<file path="config.mk">
export PLATFORM = asap7
export DESIGN_NAME = e203_dtcm_ram_ctrl
export DESIGN_NICKNAME = d
export VERILOG_FILES = /design/src/rtl/e203_dtcm_ram_ctrl.sv
export SDC_FILE = /design/constraint.sdc
export NUM_CORES = 1
export LEC_CHECK = 0
export BUFFER_PORTS_ARGS = -buffer_cell BUFx2_ASAP7_75t_R
export CORE_MARGIN = 1
export CORE_UTILIZATION = 30
export CORNER = TC
export CTS_BUF_LIST = BUFx8_ASAP7_75t_R
export CTS_CLUSTER_DIAMETER = 5
export DETAILED_ROUTE_END_ITERATION = 8
export GPL_ROUTABILITY_DRIVEN = 0
export PLACE_DENSITY = 0.71
export SLEW_MARGIN = 0
export SYNTH_ARGS = -nofsm -noshare
export SYNTH_HDL_FRONTEND = slang
export SYNTH_SLANG_ARGS = --single-unit
export TNS_END_PERCENT = 20
</file>
<file path="constraint.sdc">
# times in ps, capacitances in fF
create_clock -name clk -period 430 [get_ports clk]
set_input_delay 43 -clock clk [delete_from_list [all_inputs] [get_ports clk]]
set_output_delay 43 -clock clk [all_outputs]
set_load 0.5 [all_outputs]
</file>
<file path="src/rtl/e203_dtcm_ram_ctrl.sv">
// ---------------------------------------------------------------------------
// e203_dtcm_ram_ctrl
//   Initiator-side controller for the DTCM SRAM macro. Turns an ICB-style
//   command/response handshake into single-cycle RAM strobes and returns the
//   macro's read data as the response. It also sequences the macro power pins
//   (light sleep / deep sleep / shutdown) from idle timers.
//
// Ports
//   clk, rst_n             clock, synchronous active-low reset
//   icb_cmd_*              command channel (valid/ready, read, byte addr,
//                          wdata, wmask)
//   icb_rsp_*              response channel (valid/ready, rdata, err)
//   pwr_sd_req             level shutdown request
//   ctrl_busy              not ACTIVE or a response is outstanding
//   ram_sd/ds/ls           registered, one-hot-or-zero power pins
//   ram_cs/we/addr/wem/din RAM access strobes (combinational from accept)
//   ram_dout               RAM read data, valid the cycle after a read cs
// ---------------------------------------------------------------------------
module e203_dtcm_ram_ctrl #(
    parameter int AW       = 14,
    parameter int DW       = 32,
    parameter int MW       = 4,
    parameter int LS_IDLE  = 16,
    parameter int DS_IDLE  = 256,
    parameter int WAKE_CYC = 2
) (
    input  logic          clk,
    input  logic          rst_n,
    input  logic          icb_cmd_valid,
    output logic          icb_cmd_ready,
    input  logic          icb_cmd_read,
    input  logic [AW+1:0] icb_cmd_addr,
    input  logic [DW-1:0] icb_cmd_wdata,
    input  logic [MW-1:0] icb_cmd_wmask,
    output logic          icb_rsp_valid,
    input  logic          icb_rsp_ready,
    output logic [DW-1:0] icb_rsp_rdata,
    output logic          icb_rsp_err,
    input  logic          pwr_sd_req,
    output logic          ctrl_busy,
    output logic          ram_sd,
    output logic          ram_ds,
    output logic          ram_ls,
    output logic          ram_cs,
    output logic          ram_we,
    output logic [AW-1:0] ram_addr,
    output logic [MW-1:0] ram_wem,
    output logic [DW-1:0] ram_din,
    input  logic [DW-1:0] ram_dout
);

    localparam int IDLE_MAX = (LS_IDLE > DS_IDLE) ? LS_IDLE : DS_IDLE;
    localparam int IW       = (IDLE_MAX > 1) ? $clog2(IDLE_MAX) : 1;
    localparam int WW       = (WAKE_CYC > 1) ? $clog2(WAKE_CYC) : 1;

    localparam logic [IW-1:0] LS_LAST   = IW'(LS_IDLE - 1);
    localparam logic [IW-1:0] DS_LAST   = IW'(DS_IDLE - 1);
    localparam logic [WW-1:0] WAKE_LAST = WW'(WAKE_CYC - 1);

    typedef enum logic [2:0] {
        ST_ACTIVE,
        ST_LS,
        ST_DS,
        ST_SD,
        ST_WAKE
    } pwr_state_e;

    pwr_state_e    state_q;
    logic [IW-1:0] idle_cnt_q;
    logic [WW-1:0] wake_cnt_q;
    logic          ram_ls_q, ram_ds_q, ram_sd_q;

    logic          rsp_valid_q, rsp_valid_d;
    logic          rsp_err_q, rsp_err_d;
    logic          rsp_rd_q, rsp_rd_d;

    logic          cmd_ready;
    logic          accept;
    logic          aligned;
    logic          ram_acc;

    // Gating with rst_n keeps the reset cycle free of any RAM access even
    // though the strobes are combinational from the command inputs.
    assign cmd_ready = rst_n & (state_q == ST_ACTIVE) & ~pwr_sd_req
                     & (~rsp_valid_q | icb_rsp_ready);
    assign accept    = icb_cmd_valid & cmd_ready;
    assign aligned   = (icb_cmd_addr[1:0] == 2'b00);
    assign ram_acc   = accept & aligned;

    assign icb_cmd_ready = cmd_ready;
    assign ram_cs        = ram_acc;
    assign ram_we        = ram_acc & ~icb_cmd_read;
    assign ram_addr      = ram_acc ? icb_cmd_addr[AW+1:2] : '0;
    assign ram_wem       = (ram_acc & ~icb_cmd_read) ? icb_cmd_wmask : '0;
    assign ram_din       = (ram_acc & ~icb_cmd_read) ? icb_cmd_wdata : '0;

    assign ram_ls = ram_ls_q;
    assign ram_ds = ram_ds_q;
    assign ram_sd = ram_sd_q;

    // ram_dout is held by the macro while cs=0, and no cs can occur while a
    // response is stalled, so read data can be passed straight through.
    assign icb_rsp_valid = rsp_valid_q;
    assign icb_rsp_err   = rsp_err_q;
    assign icb_rsp_rdata = (rsp_valid_q & rsp_rd_q) ? ram_dout : '0;
    assign ctrl_busy     = (state_q != ST_ACTIVE) | rsp_valid_q;

    always_comb begin
        rsp_valid_d = rsp_valid_q;
        rsp_err_d   = rsp_err_q;
        rsp_rd_d    = rsp_rd_q;
        if (accept) begin
            rsp_valid_d = 1'b1;
            rsp_err_d   = ~aligned;
            rsp_rd_d    = icb_cmd_read & aligned;
        end else if (rsp_valid_q && icb_rsp_ready) begin
            rsp_valid_d = 1'b0;
            rsp_err_d   = 1'b0;
            rsp_rd_d    = 1'b0;
        end
    end

    always_ff @(posedge clk) begin
        if (!rst_n) begin
            rsp_valid_q <= 1'b0;
            rsp_err_q   <= 1'b0;
            rsp_rd_q    <= 1'b0;
        end else begin
            rsp_valid_q <= rsp_valid_d;
            rsp_err_q   <= rsp_err_d;
            rsp_rd_q    <= rsp_rd_d;
        end
    end

    // Power FSM. Pins are updated together with the state so they always
    // reflect the state being entered.
    always_ff @(posedge clk) begin
        if (!rst_n) begin
            state_q    <= ST_ACTIVE;
            idle_cnt_q <= '0;
            wake_cnt_q <= '0;
            ram_ls_q   <= 1'b0;
            ram_ds_q   <= 1'b0;
            ram_sd_q   <= 1'b0;
        end else begin
            case (state_q)
                ST_ACTIVE: begin
                    if (pwr_sd_req && !rsp_valid_q) begin
                        state_q    <= ST_SD;
                        ram_sd_q   <= 1'b1;
                        idle_cnt_q <= '0;
                    end else if (accept || rsp_valid_q) begin
                        idle_cnt_q <= '0;
                    end else if (!icb_cmd_valid && idle_cnt_q == LS_LAST) begin
                        state_q    <= ST_LS;
                        ram_ls_q   <= 1'b1;
                        idle_cnt_q <= '0;
                    end else if (idle_cnt_q != '1) begin
                        idle_cnt_q <= idle_cnt_q + 1'b1;
                    end
                end
                ST_LS: begin
                    if (pwr_sd_req) begin
                        state_q  <= ST_SD;
                        ram_ls_q <= 1'b0;
                        ram_sd_q <= 1'b1;
                    end else if (icb_cmd_valid) begin
                        state_q    <= ST_WAKE;
                        ram_ls_q   <= 1'b0;
                        wake_cnt_q <= '0;
                    end else if (idle_cnt_q == DS_LAST) begin
                        state_q  <= ST_DS;
                        ram_ls_q <= 1'b0;
                        ram_ds_q <= 1'b1;
                    end else if (idle_cnt_q != '1) begin
                        idle_cnt_q <= idle_cnt_q + 1'b1;
                    end
                end
                ST_DS: begin
                    if (pwr_sd_req) begin
                        state_q  <= ST_SD;
                        ram_ds_q <= 1'b0;
                        ram_sd_q <= 1'b1;
                    end else if (icb_cmd_valid) begin
                        state_q    <= ST_WAKE;
                        ram_ds_q   <= 1'b0;
                        wake_cnt_q <= '0;
                    end
                end
                ST_SD: begin
                    if (!pwr_sd_req) begin
                        state_q    <= ST_WAKE;
                        ram_sd_q   <= 1'b0;
                        wake_cnt_q <= '0;
                    end
                end
                ST_WAKE: begin
                    if (pwr_sd_req) begin
                        state_q  <= ST_SD;
                        ram_sd_q <= 1'b1;
                    end else if (wake_cnt_q == WAKE_LAST) begin
                        state_q    <= ST_ACTIVE;
                        idle_cnt_q <= '0;
                    end else begin
                        wake_cnt_q <= wake_cnt_q + 1'b1;
                    end
                end
                default: begin
                    state_q  <= ST_ACTIVE;
                    ram_ls_q <= 1'b0;
                    ram_ds_q <= 1'b0;
                    ram_sd_q <= 1'b0;
                end
            endcase
        end
    end

endmodule

</file>
==> results of run 1 <==
-- registers in the layout (all words and copies together) (netlist names) --
register / count
idle_cnt_q: 8
state_q: 3
icb_rsp_err: 1
icb_rsp_valid: 1
ram_ds: 1
ram_ls: 1
ram_sd: 1
rsp_rd_q: 1
wake_cnt_q: 1
-- path summary, 6_finish.rpt --
kind                         startpoint                         end  slack (ps)  cells after the start
max             state_q[0]$_SDFFE_PN0P_                 ram_din[24]          38                      6
max reg2reg  idle_cnt_q[0]$_SDFFE_PN0P_     state_q[1]$_SDFFE_PN0P_         104                      6
min reg2reg    icb_rsp_err$_SDFFE_PN0P_    icb_rsp_err$_SDFFE_PN0P_          74                      2
min                       icb_rsp_ready  icb_rsp_valid$_SDFFE_PN0P_          33                      3
-- metrics by stage --
stage | instances | util
2_1_floorplan | 244 | -
6_report | 477 | 0.4888
3_3_place_gp | 473 | 0.4802
4_1_cts | 477 | 0.4888
3_5_place_dp | 473 | 0.4802
5_1_grt | 477 | 0.4888
-- cells by family (layout without fill, tap and decap cells) --
| kind of cell | after synthesis | count (layout) |
|---|---|---|
| AO/OA/AOI/OAI | 48 | 48 |
| XOR/XNOR | 2 | 2 |
| buffers and inverters | 43 | 210 |
| flip-flops | 18 | 18 |
| AND/OR/NAND/NOR | 133 | 133 |
-- power by group through the flow --
stage / logic, mW / registers, mW / clock network, mW
final: 0.118 / 0.0732 / 0.0486
after global routing: 0.124 / 0.0739 / 0.0504
after CTS: 0.118 / 0.0732 / 0.0491
after detailed placement: 0.118 / 0.0748 / 0
after global placement: 0.117 / 0.0746 / 0
after floorplan: 0.102 / 0.0676 / 0
-- final cells by class --
cell class | instances | area (um2) | share of cell area
clock buffer | 4 | 0.6998 | 0.01751
inverter | 22 | 0.9623 | 0.02407
multi-input combinational | 183 | 17.61 | 0.4406
sequential | 18 | 5.249 | 0.1313
tap | 66 | 1.925 | 0.04814
timing repair buffer | 184 | 13.53 | 0.3384
-- cell usage in the layout, fill, tap and decap left out, types with 3 or more instances in the layout --
cell type / synthesis / layout
BUFx2: 19 / 180
AO32x1: 3 / 3
BUFx8: 0 / 4
INVx1: 22 / 22
AO21x1: 11 / 11
BUFx3: 1 / 3
AND2x2: 57 / 57
DFFHQNx1: 18 / 18
NOR2x1: 10 / 10
OR2x2: 4 / 4
OA21x2: 12 / 12
OA211x2: 9 / 9
AND3x1: 41 / 41
NAND2x1: 7 / 7
OAI21x1: 5 / 5
OR4x1: 6 / 6
-- layer usage --
layer  routed length, um  vias up
M7                     0        -
M6                     0        0
M5                    73        0
M4                   158      108
M3                   356      287
M2                   265     1342
M1                     -     1161
-- worst reg2reg max path: cells and delay by family, from the launching register on --
kind	cells	stage delay (ps)
flops	1	72
compound gates	1	35
simple gates	5	214
==> impl_metrics.ini, run 1 <==
[synth]
synth.cell_area_um2 = 25.44
post_synth_num_cell_types = 27
synthTopCellsByCount = 57 x AND2x2, 41 x AND3x1, 22 x INVx1
yosys.area_share.simple = 0.4722
synth_compound_area_frac = 0.2074
yosys.area.top_type = DFFHQNx1
synthXorXnorAreaFrac = 0.01261
synth_seq_area_share = 0.2063
synth_nets = 334
ys_ff_latch = 18
synth.most_common_cell = AND2x2
yosys_warnings = 1
synthAdderAreaFrac = 0
synth_area_leaders = DFFHQNx1 21%, AND2x2 20%, AND3x1 14%, BUFx2 5.4%, OA21x2 4.8%
syn_inst = 244
synth_area_per_cell_um2 = 0.1043
ys.flop_type = DFFHQNx1
synth_top_area_frac = 0.2063
synth_comb_area_leader = simple AND/OR/NAND/NOR gates
ys_async_sr_fraction = 0

[timing]
hold_slack_ps = 33.37
max_freq_ghz = 2.550
drv_slew = 0
setup_ws_ps = 37.85
fin_crit_sh = 0.9120
fin_tns_setup_ps = 0
maxSlewHeadroom = 0.2554
min_period_ps = 392.1
grt_setup_unrepaired = no
finalHoldViolCount = 0
finalSetupViolCount = 0
fin_skew_ps = 1.483
worstMarginPinSlew_ps = 238.3

[clock_network]
cts-buffers-inserted = 3
cts_root_buffer = BUFx8
postCtsSetupRepairBufs = 0
clock_path_buffers = 2
cts_repair_resize_count = 0
clk_latency_ps = 45
h-tree-depth = 1
cts.sinks = 18
hold_buffers = 0
cts_tree = done
clkTransAtPathRegs_ps = 14

[detailed_routing]
vias = 2898
drt_iter0_drc = 97
drc_errors = 0
wl_per_cell_um = 1.790
drtPass1Iterations = 4
ant_nets = 0
routed_wl_um = 854
viasPerCell = 6.075

[power_and_ir_drop]
power_density_nw_per_um2 = 6008
p_total_mw = 0.2402
p_clk_frac = 0.203
power_frac_seq = 0.305
peakVddDrop_mv = 2.839
p_leak_nw = 43.96
switching_share = 0.3625
power.switching_mw = 0.08707
comb_power_share = 0.493
intPower_mw = 0.1531

[setup_path]
start_kind = flip-flop
required_ps = 387
crit_fanout = 54
crit_buf_inv = 2
critPathKind = reg -> out
end_kind = primary output
cp.arrival_ps = 349
crit_path_max_incr_delay_ps = 82
slowest_stage = DFFHQNx1
cpLargestDelayFamily = simple AND/OR/NAND/NOR gates
crit_chain = NAND2x1 -> OR5x1 -> NOR3x1 -> BUFx6f -> AND3x1 -> BUFx2

[placement]
place_hpwl_um = 710.5
portBuffers = 180
preCtsSetupSlack_ps = 94.06
place_area_um2 = 39.28

[final_layout]
drive_gt1_frac = 0.6642
nets = 502
design_area_um2 = 39.98
nFillCells = 463
n_antenna_cell = 0
area_growth_pct = 57.14

[global_route]
grt_pass1_vias = 2848
grt_pass1_wl_um = 1320
grt_util_m3 = 0.1387
grt_busiest_layer = M2
grt_max_degree = 55
grt-ovfl-total = 0
m2_usage = 0.1551
grtUsagem4 = 0.06294
grt_usage = 0.07996

[die]
die_area_um2 = 125.6
die_w_um = 11.21
die-height_um = 11.21
core-area_um2 = 81.79
fp-row-count = 33
ioPinCount = 181
start_util = 0.3110

[run]
maxCapViolCount = 0

[status]
status = finished clean

[hold_path]
holdCritPathClass = in -> reg
Power figures use the tool's default switching activity.
==> run 2, diff against run 1 <==
--- a/config.mk
+++ b/config.mk
@@ -13,7 +13,7 @@
 export CTS_CLUSTER_DIAMETER = 5
 export DETAILED_ROUTE_END_ITERATION = 8
 export GPL_ROUTABILITY_DRIVEN = 0
-export PLACE_DENSITY = 0.71
+export PLACE_DENSITY = 0.74
 export SLEW_MARGIN = 0
 export SYNTH_ARGS = -nofsm -noshare
 export SYNTH_HDL_FRONTEND = slang
==> run 2 against run 1 <==
Against the previous run: combinational power is essentially flat; worst hold slack got worse by 0.45 ps; worst setup slack improved by 0.82 ps; total power shrank 3.4%; routed wire length fell by 2.2%; fmax up 0.21%; register-to-register slack hardly changed; clock-buffer cell count decreased by 1; design area decreased by 0.22%; global-route usage fell by 0.18 points; sequential power hardly changed; via count rose by 0.55%; critical path type unchanged.
==> impl_metrics.ini, run 2 (synthesized netlist as in run 1, its figures left out) <==
[setup_path]
crit_path_max_incr_delay_ps = 81
reg2regPathDepth = 6
start_kind = flip-flop
end_kind = primary output
rr_endpoint = state_q[1]$_SDFFE_PN0P_
r2r-start = idle_cnt_q[0]$_SDFFE_PN0P_
endpoint = ram_din[15]
critPathKind = reg -> out
reg2reg_slack_ps = 105
crit_fanout = 54
slowest_stage = DFFHQNx1
crit_start = state_q[0]$_SDFFE_PN0P_
crit_chain = NAND2x1 -> OR5x1 -> NOR3x1 -> BUFx6f -> AND3x1 -> BUFx2
cp.arrival_ps = 348
required_ps = 387

[timing]
finalSetupViolCount = 0
maxSlewHeadroom = 0.3873
worstMarginPinSlew_ps = 196.1
drv_slew = 0
fin_crit_sh = 0.9101
finalHoldViolCount = 0
max_freq_ghz = 2.555
hold_slack_ps = 32.92
fin_tns_setup_ps = 0
fin_skew_ps = 1.660
min_period_ps = 391.3
grt_setup_unrepaired = no

[final_layout]
largest_reg_flops = 8
final_common_cell = BUFx2
fin_util = 0.4877
reg.largest.list = idle_cnt_q: 8 flops, state_q: 3 flops
largest-register = idle_cnt_q
mostFrequentLayoutCells = 180 x BUFx2, 57 x AND2x2, 41 x AND3x1
nFillCells = 434
area_growth_pct = 56.79
stdcell_count = 477
nets = 503
drive_gt1_frac = 0.6642
n_antenna_cell = 0

[placement]
place_hpwl_um = 706.7
portBuffers = 180
dp_cells = 474

[power_and_ir_drop]
p_total_mw = 0.2319
peakVddDrop_mv = 2.144
p_leak_nw = 43.82
power_density_nw_per_um2 = 5813

[die]
core-area_um2 = 81.79
fp-row-count = 33
die_w_um = 11.21
start_util = 0.3110
die-height_um = 11.21
ioPinCount = 181
die_area_um2 = 125.6

[detailed_routing]
drc_errors = 0
drtPass1Iterations = 4
drt_iter0_drc = 86
viasPerCell = 6.109
wl_per_cell_um = 1.751
ant_nets = 0
vias = 2914
routed_wl_um = 835

[clock_network]
clk_latency_ps = 44
postCtsSetupRepairBufs = 0
cts-buffers-inserted = 3
h-tree-depth = 1
cts_repair_resize_count = 0
clock_path_buffers = 2
cts_tree = done
cts.sinks = 18
cts_root_buffer = BUFx8
clkTransAtPathRegs_ps = 14
hold_buffers = 0

[run]
maxCapViolCount = 0

[global_route]
grt-ovfl-total = 0
grt_max_degree = 55
grt_usage = 0.07813
grt_pass1_vias = 2819
grt_pass1_wl_um = 1291

[hold_path]
holdPathStages = 3
holdCritPathClass = in -> reg

[status]
status = finished clean
==> run 2: metrics by stage <==
stage,worst slack [ps],area (um2)
2_1_floorplan,123.6,25.44
3_3_place_gp,96.16,39.37
3_5_place_dp,93.28,39.37
4_1_cts,47.78,39.89
5_1_grt,29.21,39.89
6_report,38.67,39.89
==> run 2: routing by layer <==
metal | track usage | wire (um) | vias up
M5 | 0.03887 | 71 | 0
M4 | 0.06391 | 165 | 97
M7 | 0 | 0 | -
M6 | 0 | 0 | 0
M1 | - | - | 1162
M2 | 0.1542 | 253 | 1358
M3 | 0.1324 | 345 | 297
==> run 2: cell type report <==
| cell class | count | area, um2 | area share |
|---|---|---|---|
| tap | 66 | 1.925 | 0.04825 |
| sequential | 18 | 5.249 | 0.1316 |
| clock buffer | 3 | 0.5249 | 0.01316 |
| timing repair buffer | 185 | 13.62 | 0.3414 |
| inverter | 22 | 0.9623 | 0.02412 |
| multi-input combinational | 183 | 17.61 | 0.4415 |
==> run 2: critical path, delay by kind of cell, from the launching register on <==
family,cells,cell delay (ps)
AND/OR/NAND/NOR,4,152
buffers and inverters,2,55
flip-flops,1,81
==> run 2: worst min-delay path by stage <==
stage | start | to | slack [ps]
4_1_cts | icb_rsp_ready | icb_rsp_valid$_SDFFE_PN0P_ | 33
5_1_grt | icb_rsp_ready | icb_rsp_valid$_SDFFE_PN0P_ | 34
3_3_place_gp | icb_rsp_err$_SDFFE_PN0P_ | icb_rsp_err$_SDFFE_PN0P_ | 75
6_report | icb_rsp_ready | icb_rsp_valid$_SDFFE_PN0P_ | 33
3_5_place_dp | icb_rsp_err$_SDFFE_PN0P_ | icb_rsp_err$_SDFFE_PN0P_ | 75
2_1_floorplan | icb_rsp_ready | icb_rsp_valid$_SDFFE_PN0P_ | 58
==> run 2: power breakdown <==
part	switching, mW	total (mW)	internal (mW)
clock network	0.0160	0.0398	0.0238
logic	0.0600	0.119	0.0591
registers	0.0103	0.0730	0.0627
total	0.0862	0.232	0.146
